--- config.mk ---
export PLATFORM = asap7
export DESIGN_NAME = if_fetch_unit
export DESIGN_NICKNAME = d
export VERILOG_FILES = /design/src/rtl/if_fetch_pkg.sv /design/src/rtl/if_fetch_buf.sv /design/src/rtl/if_fetch_unit.sv
export SDC_FILE = /design/constraint.sdc
export NUM_CORES = 1
export LEC_CHECK = 0
export BUFFER_PORTS_ARGS = -buffer_cell BUFx2_ASAP7_75t_R
export CAP_MARGIN = 20
export CORE_AREA = 1.2 1.2 18.7 18.9
export CORNER = TC
export CTS_CLUSTER_SIZE = 10
export DETAILED_ROUTE_END_ITERATION = 8
export DIE_AREA = 0 0 19.9 20.1
export PLACE_DENSITY = 0.78
export SYNTH_ARGS = -nofsm -noshare
export SYNTH_HDL_FRONTEND = slang
export SYNTH_SLANG_ARGS = --single-unit
--- constraint.sdc ---
# times in ps, capacitances in fF
create_clock -name clk -period 370 [get_ports clk]
set_clock_uncertainty 20 [all_clocks]
set_input_delay 74 -clock clk [delete_from_list [all_inputs] [get_ports clk]]
set_output_delay 74 -clock clk [all_outputs]
set_load 2 [all_outputs]
--- src/rtl/if_fetch_pkg.sv ---
// Shared types and constants for the instruction-fetch front end.
// Holds the redirect priority encoding and the word-alignment helper.
package if_fetch_pkg;

    localparam logic [31:0] NOP_INSTR        = 32'h0000_0000;
    localparam logic [31:0] RESET_PC_DEFAULT = 32'h0000_0000;

    typedef enum logic [2:0] {
        REDIR_NONE = 3'd0,
        REDIR_TRAP = 3'd1,
        REDIR_MRET = 3'd2,
        REDIR_BR   = 3'd3,
        REDIR_WFI  = 3'd4
    } redir_e;

    typedef enum logic [0:0] {
        ST_RUN   = 1'b0,
        ST_SLEEP = 1'b1
    } fetch_state_e;

    // Highest-priority control event wins: trap > MRET > flush > WFI.
    function automatic redir_e redir_select(input logic trap, input logic mret,
                                            input logic flush, input logic wfi);
        redir_e r;
        if (trap) begin
            r = REDIR_TRAP;
        end else if (mret) begin
            r = REDIR_MRET;
        end else if (flush) begin
            r = REDIR_BR;
        end else if (wfi) begin
            r = REDIR_WFI;
        end else begin
            r = REDIR_NONE;
        end
        return r;
    endfunction

    function automatic logic [31:0] word_align(input logic [31:0] a);
        return {a[31:2], 2'b00};
    endfunction

endpackage

--- src/rtl/if_fetch_buf.sv ---
// In-order fetch buffer: slots are allocated at grant, filled in order by
// responses, and popped from the head. A fill landing on the head bypasses.
module if_fetch_buf
    import if_fetch_pkg::*;
#(
    parameter int DEPTH = 2,
    parameter int CW    = $clog2(DEPTH) + 1
) (
    input  logic          clk,
    input  logic          rst_n,
    input  logic          clear,
    input  logic          alloc,
    input  logic [31:0]   alloc_pc,
    input  logic          fill,
    input  logic [31:0]   fill_data,
    input  logic          pop,
    output logic          head_valid,
    output logic [31:0]   head_pc,
    output logic [31:0]   head_instr,
    output logic [CW-1:0] filled_cnt
);

    localparam int PW = $clog2(DEPTH);

    logic [31:0]      pc_q    [DEPTH];
    logic [31:0]      pc_d    [DEPTH];
    logic [31:0]      instr_q [DEPTH];
    logic [31:0]      instr_d [DEPTH];
    logic [DEPTH-1:0] valid_q, valid_d;
    logic [DEPTH-1:0] filled_q, filled_d;
    logic [PW-1:0]    rd_ptr_q, rd_ptr_d;
    logic [PW-1:0]    wr_ptr_q, wr_ptr_d;
    logic [PW-1:0]    fill_ptr_q, fill_ptr_d;
    logic [CW-1:0]    cnt_q, cnt_d;
    logic             fill_hits_head_s;

    // Head view, including same-cycle bypass of a response filling the head.
    always_comb begin
        fill_hits_head_s = fill && valid_q[rd_ptr_q] && !filled_q[rd_ptr_q]
                           && (fill_ptr_q == rd_ptr_q);
        head_valid = valid_q[rd_ptr_q] && (filled_q[rd_ptr_q] || fill_hits_head_s);
        head_pc    = pc_q[rd_ptr_q];
        if (filled_q[rd_ptr_q]) begin
            head_instr = instr_q[rd_ptr_q];
        end else begin
            head_instr = fill_data;
        end
        filled_cnt = cnt_q;
    end

    // Slot bookkeeping; pop is applied last so a bypassed head is freed.
    always_comb begin
        pc_d       = pc_q;
        instr_d    = instr_q;
        valid_d    = valid_q;
        filled_d   = filled_q;
        rd_ptr_d   = rd_ptr_q;
        wr_ptr_d   = wr_ptr_q;
        fill_ptr_d = fill_ptr_q;
        cnt_d      = cnt_q;
        if (clear) begin
            valid_d    = {DEPTH{1'b0}};
            filled_d   = {DEPTH{1'b0}};
            rd_ptr_d   = {PW{1'b0}};
            wr_ptr_d   = {PW{1'b0}};
            fill_ptr_d = {PW{1'b0}};
            cnt_d      = {CW{1'b0}};
        end else begin
            if (alloc) begin
                pc_d[wr_ptr_q]     = alloc_pc;
                valid_d[wr_ptr_q]  = 1'b1;
                filled_d[wr_ptr_q] = 1'b0;
                wr_ptr_d           = wr_ptr_q + PW'(1);
            end else begin
                wr_ptr_d = wr_ptr_q;
            end
            if (fill) begin
                instr_d[fill_ptr_q]  = fill_data;
                filled_d[fill_ptr_q] = 1'b1;
                fill_ptr_d           = fill_ptr_q + PW'(1);
            end else begin
                fill_ptr_d = fill_ptr_q;
            end
            if (pop) begin
                valid_d[rd_ptr_q]  = 1'b0;
                filled_d[rd_ptr_q] = 1'b0;
                rd_ptr_d           = rd_ptr_q + PW'(1);
            end else begin
                rd_ptr_d = rd_ptr_q;
            end
            cnt_d = cnt_q + CW'(fill) - CW'(pop);
        end
    end

    // Buffer state registers.
    always_ff @(posedge clk or negedge rst_n) begin
        if (!rst_n) begin
            for (int i = 0; i < DEPTH; i++) begin
                pc_q[i]    <= 32'h0000_0000;
                instr_q[i] <= NOP_INSTR;
            end
            valid_q    <= {DEPTH{1'b0}};
            filled_q   <= {DEPTH{1'b0}};
            rd_ptr_q   <= {PW{1'b0}};
            wr_ptr_q   <= {PW{1'b0}};
            fill_ptr_q <= {PW{1'b0}};
            cnt_q      <= {CW{1'b0}};
        end else begin
            pc_q       <= pc_d;
            instr_q    <= instr_d;
            valid_q    <= valid_d;
            filled_q   <= filled_d;
            rd_ptr_q   <= rd_ptr_d;
            wr_ptr_q   <= wr_ptr_d;
            fill_ptr_q <= fill_ptr_d;
            cnt_q      <= cnt_d;
        end
    end

endmodule

--- src/rtl/if_fetch_unit.sv ---
// Instruction-fetch front end: PC generation, req/gnt + in-order response
// handling, redirects (trap/MRET/flush/WFI) with stale-response dropping.
module if_fetch_unit
    import if_fetch_pkg::*;
#(
    parameter logic [31:0] RESET_PC = RESET_PC_DEFAULT,
    parameter int          DEPTH    = 2
) (
    input  logic        clk,
    input  logic        rst,
    output logic        imem_req,
    output logic [31:0] imem_addr,
    input  logic        imem_gnt,
    input  logic        imem_rvalid,
    input  logic [31:0] imem_rdata,
    input  logic        stall,
    input  logic        flush,
    input  logic [31:0] br_target,
    input  logic        MRET,
    input  logic [31:0] mepc,
    input  logic        trap,
    input  logic [31:0] mtvec,
    input  logic        WFI,
    input  logic [31:0] wfi_pc,
    input  logic        irq_pending,
    output logic [31:0] PC_out,
    output logic [31:0] instruction_out,
    output logic        waiting
);

    localparam int CW = $clog2(DEPTH) + 1;

    fetch_state_e  state_q, state_d;
    logic [31:0]   fetch_pc_q, fetch_pc_d;
    logic [CW-1:0] out_q, out_d;
    logic [CW-1:0] drop_q, drop_d;

    redir_e        redir_s;
    logic          redir_act_s;
    logic [31:0]   redir_tgt_s;
    logic [CW-1:0] filled_cnt_s;
    logic [CW-1:0] occ_s;
    logic          req_s, grant_s, rsp_any_s, rsp_drop_s, rsp_fill_s, pop_s, show_s;
    logic          head_valid_s;
    logic [31:0]   head_pc_s, head_instr_s;

    // Redirect selection and target.
    always_comb begin
        redir_s     = redir_select(trap, MRET, flush, WFI);
        redir_act_s = (redir_s != REDIR_NONE);
        case (redir_s)
            REDIR_TRAP: redir_tgt_s = word_align(mtvec);
            REDIR_MRET: redir_tgt_s = word_align(mepc);
            REDIR_BR:   redir_tgt_s = word_align(br_target);
            REDIR_WFI:  redir_tgt_s = word_align(wfi_pc);
            default:    redir_tgt_s = fetch_pc_q;
        endcase
    end

    // Handshake decode; rst gates req so nothing is requested while held in reset.
    always_comb begin
        occ_s      = filled_cnt_s + out_q;
        req_s      = rst && (state_q == ST_RUN) && !redir_act_s && (occ_s < CW'(DEPTH));
        grant_s    = req_s && imem_gnt;
        rsp_any_s  = imem_rvalid && ((drop_q != CW'(0)) || (out_q != CW'(0)));
        rsp_drop_s = imem_rvalid && (drop_q != CW'(0));
        rsp_fill_s = imem_rvalid && (drop_q == CW'(0)) && (out_q != CW'(0)) && !redir_act_s;
        show_s     = head_valid_s && (state_q == ST_RUN);
        pop_s      = show_s && !stall && !redir_act_s;
    end

    // Next-state: redirect overrides normal issue/response bookkeeping.
    always_comb begin
        state_d    = state_q;
        fetch_pc_d = fetch_pc_q;
        out_d      = out_q;
        drop_d     = drop_q;
        if (redir_act_s) begin
            fetch_pc_d = redir_tgt_s;
            out_d      = CW'(0);
            drop_d     = drop_q + out_q - CW'(rsp_any_s);
            if (redir_s == REDIR_WFI) begin
                state_d = ST_SLEEP;
            end else begin
                state_d = ST_RUN;
            end
        end else begin
            if (grant_s) begin
                fetch_pc_d = fetch_pc_q + 32'd4;
            end else begin
                fetch_pc_d = fetch_pc_q;
            end
            if (rsp_drop_s) begin
                drop_d = drop_q - CW'(1);
            end else begin
                drop_d = drop_q;
            end
            out_d = out_q + CW'(grant_s) - CW'(rsp_fill_s);
            if ((state_q == ST_SLEEP) && irq_pending) begin
                state_d = ST_RUN;
            end else begin
                state_d = state_q;
            end
        end
    end

    // Control registers.
    always_ff @(posedge clk or negedge rst) begin
        if (!rst) begin
            state_q    <= ST_RUN;
            fetch_pc_q <= RESET_PC;
            out_q      <= {CW{1'b0}};
            drop_q     <= {CW{1'b0}};
        end else begin
            state_q    <= state_d;
            fetch_pc_q <= fetch_pc_d;
            out_q      <= out_d;
            drop_q     <= drop_d;
        end
    end

    if_fetch_buf #(.DEPTH(DEPTH), .CW(CW)) u_buf (
        .clk        (clk),
        .rst_n      (rst),
        .clear      (redir_act_s),
        .alloc      (grant_s),
        .alloc_pc   (fetch_pc_q),
        .fill       (rsp_fill_s),
        .fill_data  (imem_rdata),
        .pop        (pop_s),
        .head_valid (head_valid_s),
        .head_pc    (head_pc_s),
        .head_instr (head_instr_s),
        .filled_cnt (filled_cnt_s)
    );

    // IF/ID-facing outputs are zero whenever no valid instruction is presented.
    always_comb begin
        imem_req  = req_s;
        imem_addr = fetch_pc_q;
        waiting   = !show_s;
        if (show_s) begin
            PC_out          = head_pc_s;
            instruction_out = head_instr_s;
        end else begin
            PC_out          = 32'h0000_0000;
            instruction_out = NOP_INSTR;
        end
    end

endmodule

After elaboration in Yosys (flattened, before gate mapping). Cells that the tools add are included.

Register bits: 174. Input port bits: 170. Output and inout port bits: 98. Word-level logic and storage cells: 151.

Add/sub/neg operators: 12. $lt $le $gt $ge: 12. Equality and inequality tests: 6. Muxes and demuxes: 55. Bitwise gates (word level): 12. Reductions and logical operators: 40.

Operator list (number): two-way mux 32 bit (13); bitwise mux 64 bit (2); one-hot mux 32 bit (4 select lines) (1); demux 32 bit (select 1 bit) (2); adder 32 x 3 -> 32 bit (second input constant) (1); two-way mux 2 bit (14); logical AND 1 bit (22); two-way mux 1 bit (16); nonzero test 2 bit (7); two-way mux 3 bit (4); AND 2 bit (3); equality test 3 x 2 -> 1 bit (second input constant) (2); greater-or-equal comparator 2 bit (second input constant) (3); < comparator 1 x 2 -> 1 bit (second input constant) (3); NOT 1 -> 2 bit (3); AND reduction 2 bit (3); subtractor 2 x 1 -> 2 bit (3); != test 5 x 1 -> 1 bit (second input constant) (1); adder 2 x 1 -> 2 bit (2); adder 2 bit (2); logical NOT 1 bit (4); < comparator 2 x 1 -> 1 bit (second input constant) (2); NOT 2 bit (2); bitwise OR 2 bit (2); other kinds (12) (20).

Logic depth before layout (Yosys ltp). Gate-level depths: netlist of the first run.

Depth in word-level cells: 17. Depth in mapped cells: 9. Mapped depth without buffers: 6.

Hierarchy. A second synthesis of the first run with hierarchy kept.

Cells, all modules: 1186. Area, all modules: 158.558 um^2.

By module, submodules not included: if_fetch_buf (instances 1, cells an instance 718, area an instance 103.474 um^2, seq. area each 51.934 um^2); if_fetch_unit (instances 1, cells an instance 468, area an instance 55.083 um^2, seq. area each 13.268 um^2).

Worst setup path before layout of the first run. No wires, ideal clock.

Kind: input-to-output. Start point: input port imem_rvalid. End point: output port PC_out[23]. Arrival: 298.8 ps. Data required time: 276.0 ps. Setup slack: -22.8 ps. Stages on the path: 7. Path buffers: 3. Cell sequence: BUFx2 > AND3x1 > AND5x1 > OA21x2 > BUFx2 > BUFx2 > OA211x2.

Cells in the longest elaborated chain, start to end: 10.

RTL lines: start: declaration (RTL line if_fetch_unit.sv:14) `input logic imem_rvalid,`; logical AND 1 bit (3 in a row) (RTL line if_fetch_unit.sv:67) `rsp_fill_s = imem_rvalid && (drop_q == CW'(0)) && (out_q != CW'(0)) && !redir_act_s;`; logical AND 1 bit (2 in a row) (RTL line if_fetch_buf.sv:39) `fill_hits_head_s = fill && valid_q[rd_ptr_q] && !filled_q[rd_ptr_q]`; logical AND 1 bit (RTL line if_fetch_buf.sv:40) `&& (fill_ptr_q == rd_ptr_q);`; logical OR 1 bit (RTL line if_fetch_buf.sv:41) `head_valid = valid_q[rd_ptr_q] && (filled_q[rd_ptr_q] || fill_hits_head_s);`; logical AND 1 bit (RTL line if_fetch_buf.sv:41); logical AND 1 bit (RTL line if_fetch_unit.sv:68) `show_s = head_valid_s && (state_q == ST_RUN);`; two-way mux 32 bit (RTL line if_fetch_unit.sv:142) `if (show_s) begin`; end: declaration (RTL line if_fetch_unit.sv:26) `output logic [31:0] PC_out,`.

Every way passes these cells.

Final worst setup path of the first run.
Start point: register u_buf.rd_ptr_q. End point: output port PC_out[31].

Cells in the longest elaborated chain, start to end: 9. Elaborated cells between the ends (all ways): 17. Classes of those cells: eq/ne: 1; mux: 8; bitwise: 1; reduce/logical: 7.

RTL lines: start: declaration (RTL line if_fetch_buf.sv:31) `logic [PW-1:0] rd_ptr_q, rd_ptr_d;`; start signal: assignment (RTL line if_fetch_buf.sv:104) `rd_ptr_q <= {PW{1'b0}};`; start signal: assignment (RTL line if_fetch_buf.sv:113) `rd_ptr_q <= rd_ptr_d;`; two-way mux 1 bit (not written as such) (2 in a row) (RTL line if_fetch_buf.sv:39, if_fetch_buf.sv:41); logical AND 1 bit / logical NOT 1 bit (equally long branches) (RTL line if_fetch_buf.sv:39); logical AND 1 bit (RTL line if_fetch_buf.sv:39); logical AND 1 bit (RTL line if_fetch_buf.sv:40); logical OR 1 bit (RTL line if_fetch_buf.sv:41); logical AND 1 bit (RTL line if_fetch_buf.sv:41); logical AND 1 bit (RTL line if_fetch_unit.sv:68); two-way mux 32 bit (*) (RTL line if_fetch_unit.sv:142).

Mark *: on every way between the ends. The rest lies on a longest branch, timed or not. The select of a mux whose other input is x is not followed.

==> flow_results.org, run 1 <==
** STA
- Setup slack on the critical path of the routed design comes to -88.0 ps.
- Final critical path time including I/O delays and setup :: 458 ps
- Setup repair after global routing missed its margin :: true
- Number of endpoints with negative hold slack in the final report :: 0
- For the pin with the worst max-slew slack, the measured transition is 328 ps.
- Headroom to the max-slew limit came out at -2.45%.
- After layout, the worst path uses 124% of the clock period.
- Number of max-slew violations in the final report :: 19
- Setup violations remaining at the end of the flow were counted as 64.
- Based on the critical path, the design can be clocked at up to 2.18 GHz.
- On the final layout, the worst hold slack is between 4 and 5 ps.

** Logic synthesis
- The most used flip-flop cell after synthesis is DFFASRHQNx1.
- The synthesized design spends more area on one cell type than any other, namely DFFASRHQNx1.
- Total of warnings raised by yosys :: 1
- Count of mapped cells out of synthesis :: approximately 1100
- For this run, the register share of the synthesized area comes to 42.1%.
- Number of storage elements in the synthesis netlist :: 168
- The synthesized design devotes to its leading area cell type around 42% of total area.
- Post-synth design cell area :: 151 µm²
- Averaged over all synthesized cells, the footprint is between 0.1 and 0.15 µm².
- Top cells by area, synth :: DFFASRHQNx1 (42%), AO21x1 (9.0%), NAND2x1 (6.1%), OA21x2 (5.8%), OA211x2 (5.8%)
- Most numerous cell in the Yosys netlist :: DFFASRHQNx1
- Most frequent cells after synthesis :: DFFASRHQNx1 (168), AO21x1 (155), INVx1 (110)
- Library cells used by synthesis :: 37
- Of all flip-flops after synthesis, the portion carrying an async set or reset was 100%.

** Detailed routing
- In this run the remaining antenna-violating nets after routing total 0.
- # DRC :: 0
- Final wirelength :: 3.90 mm
- Via count :: around 13000
- In the detailed route, the total length drawn on M4 is 561 µm.
- For this run, the detailed router's first-pass iteration total came to 4.
- Using the TritonRoute via totals, the vias-per-cell ratio works out to 7.31.
- The detailed router put a total of 1.35 mm of wire on M2.
- M3 wire length :: about 1.9 mm
- DRT iter0 DRCs :: 349
- Average wire per standard cell :: 2.22 µm

** Clock tree
- Latest clock arrival within the worst-skew pair :: 85 ps
- Number of CTS-inserted buffers :: 17
- Clock Pin Slew Worst Setup and Hold Paths :: around 16 ps
- H-tree level count :: 4
- In this run the clock root is driven by a BUFx4.
- CTS tree :: built
- The clock drives 168 sinks.
- Deepest clock path buffer count :: 2

** Layout
- Final core occ :: 63.5%
- Share of post-route cells with drive strength above 1 :: 42.4%
- The multi-input combinational cells in the finished layout cover a total of 76.8 µm².
- The net count of the finished layout is around 1800.
- # fillers :: 1584
- Compared with the post-synthesis result, the final layout area differs by 28.4%.
- 0 antenna diodes ended up in the layout.
- Sequential cell area in the final layout :: 63.7 µm²
- With fillers left out, the area of the finished cells amounts to 194 µm².

** Global routing
- For this run the aggregate overflow at the end of global routing stands at 0.
- Global routing used roughly 11% of the available tracks across all layers.
- The via count of the first global-routing pass came to 11401.
- The first global-routing pass estimated between 5 and 6 mm of wire.
- Maximum number of pins on one net before global-route repair :: 164

** Critical path
- Data arrives at the worst endpoint at around 360 ps.
- In this run the worst path has a maximum fanout of 21.
- Data on the critical path is required at its endpoint by roughly 280 ps.
- The worst setup path is captured at an output pin.
- STA classifies the critical path startpoint as a flop.
- The signal on the critical path passes through XNOR2x2 -> AND5x2 -> OA21x2 -> BUFx6f -> OA211x2 -> BUFx3.
- Kind of cell adding the most delay to the critical path :: flip-flops
- The critical path contains buffers and inverters numbering 2 combined.
- Cell type of the slowest stage on the worst timing path :: DFFASRHQNx1
- The critical path is of the reg -> out type.
- In this design, the stage delay of the slowest critical-path cell is 77 ps.

** Die
- After floorplanning, the core was sized to cover 306 µm².
- Total Die Area :: 400 µm²
- The initial utilization of the core area, before any placement, comes to about half.
- Floorplan die height :: 20.1 µm
- Site row count :: 65
- Horizontal die dimension :: between 15 and 20 µm
- For this design the top-level I/O count stands at 268.

** Power and ir drop
- Summed over all cells, the static leakage comes to 176 nW.
- For this design the ratio of total power to cell area is 6160 mW/mm².
- VDD IR-drop max :: 3.04 mV
- Total power for the finished layout comes to 1.20 mW.

** Job
- Max Cap Violations :: 0

** Placement
- Post-place setup slack :: -17.6 ps
- Global placer's final weighted congestion :: approximately 0.56
- Input/output buffers :: 255
- In this run the cell area measured after placement is 182 µm².
- Sum of net half-perimeters after detailed placement :: 2.85 mm

** Outcome
- Result of the run :: finished with violations
- The checks that failed: max-slew violations, negative setup slack.

** Hold path
- Hold crit path type :: in -> reg
where the power goes:
part | internal [mW] | switching, mW | leakage, nW
registers | 0.438 | 0.0310 | 28.5
clock network | 0.246 | 0.206 | 7.15
logic | 0.141 | 0.134 | 140
total | 0.825 | 0.371 | 176
kinds of logic after synthesis:
group,Yosys count,synth area share (%)
flip-flops,168,42.1
buffers and inverters,201,7.62
AO/OA/AOI/OAI,392,27.3
other,2,0.0578
AND/OR/NAND/NOR,354,21.0
XOR/XNOR,18,1.93
metal layers:
metal / GRT usage (%) / part of all wire [%] / vias to the layer above
M3: 22.5 / 48 / 1046
M6: 0 / 0.051 / 0
M7: 0 / 0 / -
M2: 26.6 / 35 / 6962
M4: 4.39 / 14 / 141
M1: - / - / 4671
M5: 2.73 / 3.2 / 2
cell usage in the layout, fill, tap and decap left out, types with 3 or more instances in the layout:
cell type    instances
BUFx3               73
AO21x1             154
TIELOx1              4
OA21x2              86
XNOR2x2             14
DFFASRHQNx1        168
OR3x1               47
OR2x2                5
AO221x1             18
AND3x1              41
AND2x2              83
AOI21x1             19
BUFx2              255
OR4x1                8
INVx1              110
OR5x1                7
INVx3                3
AO22x1               7
BUFx10              19
OAI21x1             10
AOI211x1             3
NOR2x1              43
BUFx6f              46
NAND2x1            104
TIEHIx1            168
AOI22x1             10
AO32x1               3
BUFx8                3
INVx4                4
OA211x2             75
final cells by class:
| class | instances | area share (%) |
|---|---|---|
| tie cells | 172 | 3.87 |
| multi-input cells | 764 | 39.5 |
| inverters | 110 | 2.48 |
| well taps | 130 | 1.95 |
| repair buffers | 377 | 16.8 |
| clock buffers | 23 | 2.20 |
| flip-flops and latches | 168 | 32.8 |
| clock inverters | 9 | 0.398 |
timing repair:
action,in CTS,in global routing
endpoints found under the setup margin,69,87
cloned,0,2
setup buffers,3,5
hold buffers,38,0
resized for setup,76,14
endpoints found under the hold margin,40,0
pin swaps,2,5
state kept, by name (all words and copies together), names as in the netlist, 2 cells and up:
| name | flops |
|---|---|
| drop_q | 2 |
| imem_addr | 30 |
| out_q | 2 |
| u_buf.filled_cnt | 2 |
| u_buf.filled_q | 2 |
| u_buf.instr_q | 64 |
| u_buf.pc_q | 60 |
| u_buf.valid_q | 2 |
worst min-delay path: stages:
cell and delay (ps):
BUFx2 16, AOI221x1 20, AOI22x1 13
stage by stage:
step / setup TNS (ps) / instances
final: -5133 / 1753
after floorplan: 0 / 1305
after CTS: -5214 / 1747
after detailed placement: -557 / 1674
after global routing: -6037 / 1753
after global placement: -453 / 1674
final timing paths:
kind	start	to	slack, ps	cells after the start
setup reg to reg	out_q[1]$_DFF_PN0_	u_buf.pc_q[59]$_DFFE_PN0P_	3	9
setup / recovery	u_buf.rd_ptr_q$_DFFE_PN0P_	PC_out[31]	-88	6
hold reg to reg	imem_addr[26]$_DFFE_PN0P_	imem_addr[26]$_DFFE_PN0P_	44	1
max in group asynchronous	rst	u_buf.instr_q[16]$_DFFE_PN0P_	187	3
min in group asynchronous	rst	u_buf.instr_q[38]$_DFFE_PN0P_	9	3
hold / removal	mtvec[20]	imem_addr[20]$_DFFE_PN0P_	5	3
No activity file was read; power rests on OpenSTA's default activity.
==> inputs of run 2 (changes only) <==
MAX_ROUTING_LAYER = M5   (was not set)
==> run 2 against run 1 <==
Compared with the run above: the flow finishes with violations (negative setup slack); design area fell by 0.15%; critical path depth rose by 1; largest power group unchanged; non-clock buffer count rose by 2; critical path type unchanged; worst setup slack improved by 2.8 ps.
==> flow_results.org, run 2 (synthesized netlist as in run 1, its figures left out) <==
** Layout
- # fillers :: 1588 (+0.25%)
- Largest register FFs :: 64 (unchanged)
- Most frequent cells in the layout :: BUFx2 (255), DFFASRHQNx1 (168), TIEHIx1 (168)
- Combined area of the multi-input logic cells :: 76.7 µm² (about the same)
- Area growth from synthesis to layout :: 28.2%
- Most frequent standard cell in the layout excluding fill and tap cells :: BUFx2
- Nets :: 1782 (+0.11%)
- The register area is 63.7 µm² (unchanged).
- Ant diodes :: 0 (unchanged)
- The share of post-route cells with drive strength above 1 came to 42.3% (-0.097 points).
- Post-route cell area :: 194 µm² (-0.15%)
- Ranked by flip-flop count, first place goes to u_buf.instr_q.

** Detailed routing
- The M3 layer wire length in the routed design is 1.81 mm (-2.4%).
- Via count :: 12500 (-2.5%)
- # DRC :: 0 (unchanged)
- Final wirelength :: 3.83 mm (-1.6%)
- Average via count per standard cell :: 7.13 (-2.5%)
- Average wire per standard cell :: 2.19 µm (-1.6%)
- DRT iter0 DRCs :: 313 (-10%)
- Wire length on M4 :: 515 µm (-8.2%)
- The M2 wire length came to 1.37 mm (+1.6%).
- The detailed-router iteration count before antenna repair is 4 (unchanged).
- Final antenna-violating net count :: 0 (unchanged)

** STA
- The worst slew margin relative to its limit is 35.4% (+38 points).
- Fmax :: 2.20 GHz (+0.61%)
- The minimum clock period came to 455 ps (-2.78 ps).
- The count of endpoints failing setup in the final report was 64 (unchanged).
- The worst setup margin was -85.2 ps (+2.78 ps).
- Number of max-slew violations in the final report :: 0 (-19)
- The post-route clock period utilization came to 123% (-0.75 points).
- Number of endpoints with negative hold slack in the final report :: 0 (unchanged)
- Setup repair after global routing could not meet its margin everywhere.
- The slew at the pin closest to its max-slew limit was 207 ps (-121 ps).
- The final hold slack is 4.60 ps (-0.360 ps).

** Power and ir drop
- The static leakage power is 175 nW (-0.47%).
- The total power per unit cell area came to 6090 mW/mm² (-1.0%).
- VDD IR-drop max :: 3.25 mV (+7.2%)

** Die
- The area enclosed by the die boundary was 400 µm² (unchanged).
- The starting utilization of the core area was 49.4% (unchanged).
- Core outline area :: 306 µm² (unchanged)
- The horizontal extent of the die was 19.9 µm (unchanged).
- IO Count :: 268 (unchanged)
- Site row count :: 65 (unchanged)
- Floorplan die height :: 20.1 µm (unchanged)

** Outcome
- The flow ran to the end, but the final reports show violations.
- Violations in the final reports :: negative setup slack

** Clock tree
- The insertion delay of the later-clocked pin in the worst-skew pair is 86 ps (about the same).
- CTS tree :: built
- H-tree level count :: 4 (unchanged)
- The number of buffers between clock root and the deepest sink is 2 (unchanged).
- The tree is rooted in a BUFx4.
- The number of sinks handled by clock tree synthesis is 168 (unchanged).
- Number of CTS-inserted buffers :: 17 (unchanged)
- The clock edge transition at the registers on the reported setup and hold paths came to 16 ps (about the same).

** Critical path
- Most frequent cell on the critical path :: BUFx6f
- The maximum fanout encountered on the critical timing path was 17 (-19%).
- Critical path start-end classification :: reg -> out
- Cell type of the slowest stage on the worst timing path :: DFFASRHQNx1
- STA classifies the critical path startpoint as a flop.
- The delay of the slowest cell on the worst path is 60 ps (-17 ps).
- The required time of the worst setup path came to 276 ps (about the same).
- Critical path endpoint category :: output pin
- The data arrival time of the worst path is 361 ps (-3 ps).
- The signal on the critical path passes through BUFx3 -> XNOR2x2 -> AND5x2 -> OA21x2 -> BUFx6f -> OA211x2 -> BUFx6f.

** Placement
- The instance area after placement was 182 µm² (about the same).
- The number of buffers inserted by port buffering came to 255 (unchanged).
- Sum of net half-perimeters after detailed placement :: 2.83 mm (-0.98%)
- Global placer's final weighted congestion :: 0.642 (+14%)

** Global routing
- Maximum number of pins on one net before global-route repair :: 164 (unchanged)
- Via count of the first global-routing pass :: 11671 (+2.4%)
- The global-route wire length before repair was 5.97 mm (+0.68%).
- Global route overflow :: 0 (unchanged)
- Total routing usage reported by global routing :: 15.0% (+3.5 points)

** Job
- Max Cap Violations :: 0 (unchanged)

** Hold path
- The min-delay analysis places its worst path in the category in -> reg.
==> run 2: cell count changes in the layout (fill, tap and decap cells not counted) <==
cell | before | now
AO21x1 | 154 | 155
BUFx8 | 3 | 2
BUFx6f | 46 | 47
INVx5 | 2 | 0
INVx3 | 3 | 2
AND2x2 | 83 | 84
BUFx4f | 0 | 1
BUFx16f | 1 | 0
AO21x2 | 1 | 0
BUFx10 | 19 | 20
BUFx3 | 73 | 74
AND2x4 | 2 | 1
==> run 2: final cells by class <==
class / count / area share [%]
Clock buffer: 23 / 2.20
Timing Repair Buffer: 379 / 16.8
Sequential cell: 168 / 32.8
Tie cell: 172 / 3.88
Clock inverter: 6 / 0.256
Multi-Input combinational cell: 764 / 39.6
Tap cell: 130 / 1.95
Inverter: 110 / 2.48
==> run 2: repair_timing <==
item,CTS,global route
hold endpoints to repair,40,0
endpoints found under the setup margin,66,88
cloned,0,1
setup buffers,5,6
pin swaps,1,3
hold buffers,38,0
gates resized for setup,65,16
==> run 2: worst paths after layout <==
kind | startpoint | endpoint | slack [ps] | cells past startpoint
hold reg to reg | imem_addr[26]$_DFFE_PN0P_ | imem_addr[26]$_DFFE_PN0P_ | 47 | 1
setup reg to reg | imem_addr[5]$_DFFE_PN0P_ | imem_addr[31]$_DFFE_PN0P_ | 6 | 6
max in group asynchronous | rst | imem_addr[23]$_DFFE_PN0P_ | 224 | 3
hold / removal | mtvec[20] | imem_addr[20]$_DFFE_PN0P_ | 5 | 3
setup / recovery | u_buf.rd_ptr_q$_DFFE_PN0P_ | PC_out[14] | -85 | 7
min in group asynchronous | rst | u_buf.instr_q[6]$_DFFE_PN0P_ | 10 | 3
==> run 2: worst max-delay path, delay by kind of cell, from the launching register on <==
kind,cells,cell delay [ps]
AOI/OAI and AO/OA,2,74
buffers and inverters,3,69
DFF,1,60
xor gates and xnor gates,1,37
and+or+nand+nor,1,29
==> run 2: per-stage QoR <==
stage | instances | utilization [%] | power [mW] | setup TNS [ps] | setup slack [ps]
3_5_place_dp | 1673 | 59.6 | 0.744 | -141 | -6.10
2_1_floorplan | 1305 | - | 0.649 | 0 | 0.557
3_3_place_gp | 1673 | 59.6 | 0.740 | -139 | -6.87
6_report | 1752 | 63.4 | 1.18 | -5127 | -85.2
5_1_grt | 1752 | 63.4 | 1.22 | -5810 | -95.8
4_1_cts | 1745 | 62.9 | 1.18 | -4902 | -82.1
==> run 2: power breakdown <==
group	switching, mW	internal [mW]	leakage, nW
clock network	0.196	0.241	6.82
registers	0.0312	0.438	28.5
logic	0.134	0.142	140
total	0.361	0.821	175
==> run 2: per-layer routing <==
| metal | global-route usage [%] | vias up | share of wire, % |
|---|---|---|---|
| M7 | - | - | 0 |
| M6 | - | 0 | 0 |
| M5 | 2.70 | 0 | 3.4 |
| M4 | 4.48 | 144 | 13 |
| M3 | 22.4 | 912 | 47 |
| M2 | 26.9 | 6772 | 36 |
| M1 | - | 4672 | - |
==> inputs of run 3 (changes only) <==
--- a/config.mk
+++ b/config.mk
@@ -8,9 +8,9 @@
 export BUFFER_PORTS_ARGS = -buffer_cell BUFx2_ASAP7_75t_R
 export CAP_MARGIN = 20
-export CORE_AREA = 1.2 1.2 18.7 18.9
+export CORE_AREA = 1 1 18.5 18.7
 export CORNER = TC
 export CTS_CLUSTER_SIZE = 10
 export DETAILED_ROUTE_END_ITERATION = 8
-export DIE_AREA = 0 0 19.9 20.1
+export DIE_AREA = 0 0 19.5 19.7
 export MAX_ROUTING_LAYER = M5
 export PLACE_DENSITY = 0.78
==> constraint.sdc (replaced) <==
# times in ps, capacitances in fF
create_clock -name clk -period 400 [get_ports clk]
set_clock_uncertainty 20 [all_clocks]
set_input_delay 20 -clock clk [delete_from_list [all_inputs] [get_ports clk]]
set_output_delay 20 -clock clk [all_outputs]
set_load 2 [all_outputs]
==> run 3 against run 2 <==
Compared with the run above: the flow still finishes with violations (negative setup slack); critical path depth decreased by 1; utilization increased by 4.2 points; wire length increased by 9.1%; global-route usage is 2.1 points higher; flip-flop and latch count did not move; clock-buffer cell count fell by 1; combinational power rose by 5%; critical path type unchanged; largest cell class unchanged; largest power group unchanged.
==> flow_results.org, run 3 (synthesized netlist as in run 1, its figures left out) <==
** Outcome
- The flow ran to the end, but the final reports show violations.
- The final reports fail on negative setup slack.

** Job
- The count of max-cap constraint violations is 0 (unchanged).

** Clock tree
- CTS sink cnt :: 168 (unchanged)
- CTS tree :: built
- The number of buffers added by the clock tree synthesis step is 17 (unchanged).
- The insertion delay of the later-clocked pin in the worst-skew pair came to 86 ps (about the same).
- The root buffer cell chosen for the clock tree is BUFx4.
- H-tree level count :: 4 (unchanged)
- The number of buffers between clock root and the deepest sink was 2 (unchanged).
- Clock Pin Slew Worst Setup and Hold Paths :: 18 ps (+2 ps)

** Placement
- The setup slack at placement came to 33.4 ps (+39.5 ps).
- Global placer's final weighted congestion :: 0.656 (+2.1%)
- Input/output buffers :: 255 (unchanged)
- The HPWL after detailed placement was 2.66 mm (-5.8%).
- Post-detailed-placement cell area :: 178 µm² (-2.5%)

** Detailed routing
- The routed wirelength normalized by instance count came to 2.13 µm (-2.5%).
- Router iterations before antenna repair :: 4 (unchanged)
- Total routed wire length on the M2 layer :: 1.40 mm (+2.1%)
- Final antenna-violating net count :: 0 (unchanged)
- Average via count per standard cell :: 7.09 (-0.69%)
- DRT iter0 DRCs :: 385 (+23%)
- Final wirelength :: 4.18 mm (+9.1%)
- # DRC :: 0 (unchanged)
- Wire length on M4 :: 562 µm (+9.1%)
- The via total after detailed routing came to 13894 (+11%).
- M3 wire length :: 2.06 mm (+14%)

** Global routing
- The via count of the first global-routing pass was 12797 (+9.6%).
- Maximum number of pins on one net before global-route repair :: 124 (-24%)
- The leftover overflow at the end of global routing was 0 (unchanged).
- The global-route wire length before repair was 6.53 mm (+9.5%).
- The overall fraction of global-route tracks in use is 17.1% (+2.1 points).

** STA
- Timing would allow up to 2.35 GHz.
- The count of endpoints failing setup in the final report is 29 (-55%).
- The slew at the pin closest to its max-slew limit was 269 ps (+62.6 ps).
- Setup Total Neg Slack :: -286 ps (+4841 ps)
- Share of the clock period used by the worst path after layout :: 106%
- Final critical path time including I/O delays and setup :: 425 ps
- The worst setup margin is -24.8 ps (+60.3 ps).
- Worst max-slew margin expressed relative to the limit :: 15.8% (-20 points)
- Number of max-slew violations in the final report :: 0 (unchanged)
- The final hold slack came to 3.12 ps (-1.48 ps).
- Setup repair after global routing missed its margin :: true
- Number of endpoints with negative hold slack in the final report :: 0 (unchanged)

** Layout
- The total non-filler cell area in the finished layout is 207 µm² (+6.7%).
- Area growth from synthesis to layout :: 36.7%
- # fillers :: 1439 (-9.4%)
- The register with the most flip-flops in the final layout is u_buf.instr_q.
- Most frequent standard cell in the layout excluding fill and tap cells :: BUFx2
- Largest register FFs :: 64 (unchanged)
- Share of post-route cells with drive strength above 1 :: 48.7% (+6.4 points)
- The net total in the final layout was 1988 (+12%).
- Ant diodes :: 0 (unchanged)
- The top cell types in the final layout, fill and taps aside, are BUFx2 (515), DFFASRHQNx1 (168), TIEHIx1 (168).

** Power and ir drop
- The proportion of power drawn by flip-flops and latches was 38.2% (-1.5 points).
- Cell-internal power :: 0.785 mW (-4.4%)
- The part of the power in the clock network came to 36.4% (-0.6 points).
- Static power due to leakage :: 183 nW (+4.8%)
- Proportion of total power due to net switching :: 31.2% (+0.70 points)
- The total power per unit cell area is 5510 mW/mm² (-9.5%).
- The combinational group share of total power came to 25.4% (+2.0 points).
- The switching power was 0.356 mW (-1.2%).
- The largest voltage drop on the vdd net was 2.87 mV (-12%).

** Hold path
- Hold crit path type :: in -> reg

** Critical path
- The required time of the worst setup path is 360 ps (+84 ps).
- The maximum fanout encountered on the critical timing path was 123 (+106).
- The setup path with the least slack is of type reg -> out.
- Critical path endpoint category :: output pin
- Slack of the worst reg-to-reg path :: 13 ps (+8 ps)
- The worst setup path is launched from a flop.
- The data arrival time of the worst path was 385 ps (+24 ps).

** Die
- The starting utilization of the core area came to 49.4% (unchanged).
- The area enclosed by the die boundary came to 384 µm² (-4.0%).
- The core box area was 306 µm² (unchanged).
- Floorplan die height :: 19.7 µm (-2.0%)
- The horizontal extent of the die was 19.5 µm (-2.0%).
- The site row count came to 65 (unchanged).
- The number of top-level pins was 268 (unchanged).
run 3: changes by cell type in the layout (fill, tap and decap cells not counted), sizes merged:
cell | previous run | this run
INV | 116 | 120
BUF | 402 | 606
OA21 | 86 | 87
run 3: worst max-delay path: stages, from the launching register on:
cell and delay, ps:
DFFASRHQNx1 60, BUFx6f 25, BUFx12f 28, OA211x2 69, AO21x1 24, AND2x2 19, BUFx2 21
run 3: final timing paths:
check	from	to	cells after the start
worst max-delay path	u_buf.rd_ptr_q$_DFFE_PN0P_	instruction_out[6]	6
worst min-delay path	br_target[17]	imem_addr[17]$_DFFE_PN0P_	7
worst max register to register	imem_addr[6]$_DFFE_PN0P_	imem_addr[26]$_DFFE_PN0P_	7
worst min register to register	imem_addr[26]$_DFFE_PN0P_	imem_addr[26]$_DFFE_PN0P_	1
max in group asynchronous	rst	u_buf.pc_q[60]$_DFFE_PN0P_	7
min in group asynchronous	rst	state_q$_DFFE_PN0P_	6
run 3: cell type report:
class	count	area [µm²]	area share, %
sequential	168	63.7	30.8
multi-input combinational	765	76.5	37.0
tie	172	7.52	3.64
tap	130	3.79	1.83
timing repair buffer	584	45.6	22.0
clock inverter	10	0.816	0.395
inverter	110	4.83	2.33
clock buffer	22	4.17	2.02
run 3: routing by layer:
layer	part of all wire, %	track usage (%)	up-vias
M7	0	-	-
M6	0	-	0
M5	3.7	3.32	0
M4	13	3.96	159
M3	49	26.9	1208
M2	33	29.7	7436
M1	-	-	5091
run 3: what timing repair did:
| item | in CTS | in global routing |
|---|---|---|
| setup buffers | 10 | 0 |
| cloned | 2 | 0 |
| hold buffers | 285 | 0 |
| gates resized for setup | 21 | 39 |
| setup endpoints to repair | 63 | 62 |
| pin swaps | 5 | 1 |
| endpoints found under the hold margin | 158 | 0 |
run 3: per-stage QoR:
stage	std cells	power, mW	utilization (%)
2_1_floorplan	1305	0.599	-
3_3_place_gp	1632	0.671	58.1
3_5_place_dp	1632	0.674	58.1
4_1_cts	1961	1.14	67.1
5_1_grt	1961	1.17	67.6
6_report	1961	1.14	67.6
run 3: power by group through the flow:
stage          Sequential, mW  Combinational (mW)  Clock [mW]
6_report                0.435               0.290       0.416
3_3_place_gp            0.445               0.225           0
4_1_cts                 0.435               0.285       0.416
2_1_floorplan           0.443               0.157           0
3_5_place_dp            0.446               0.228           0
5_1_grt                 0.437               0.303       0.430
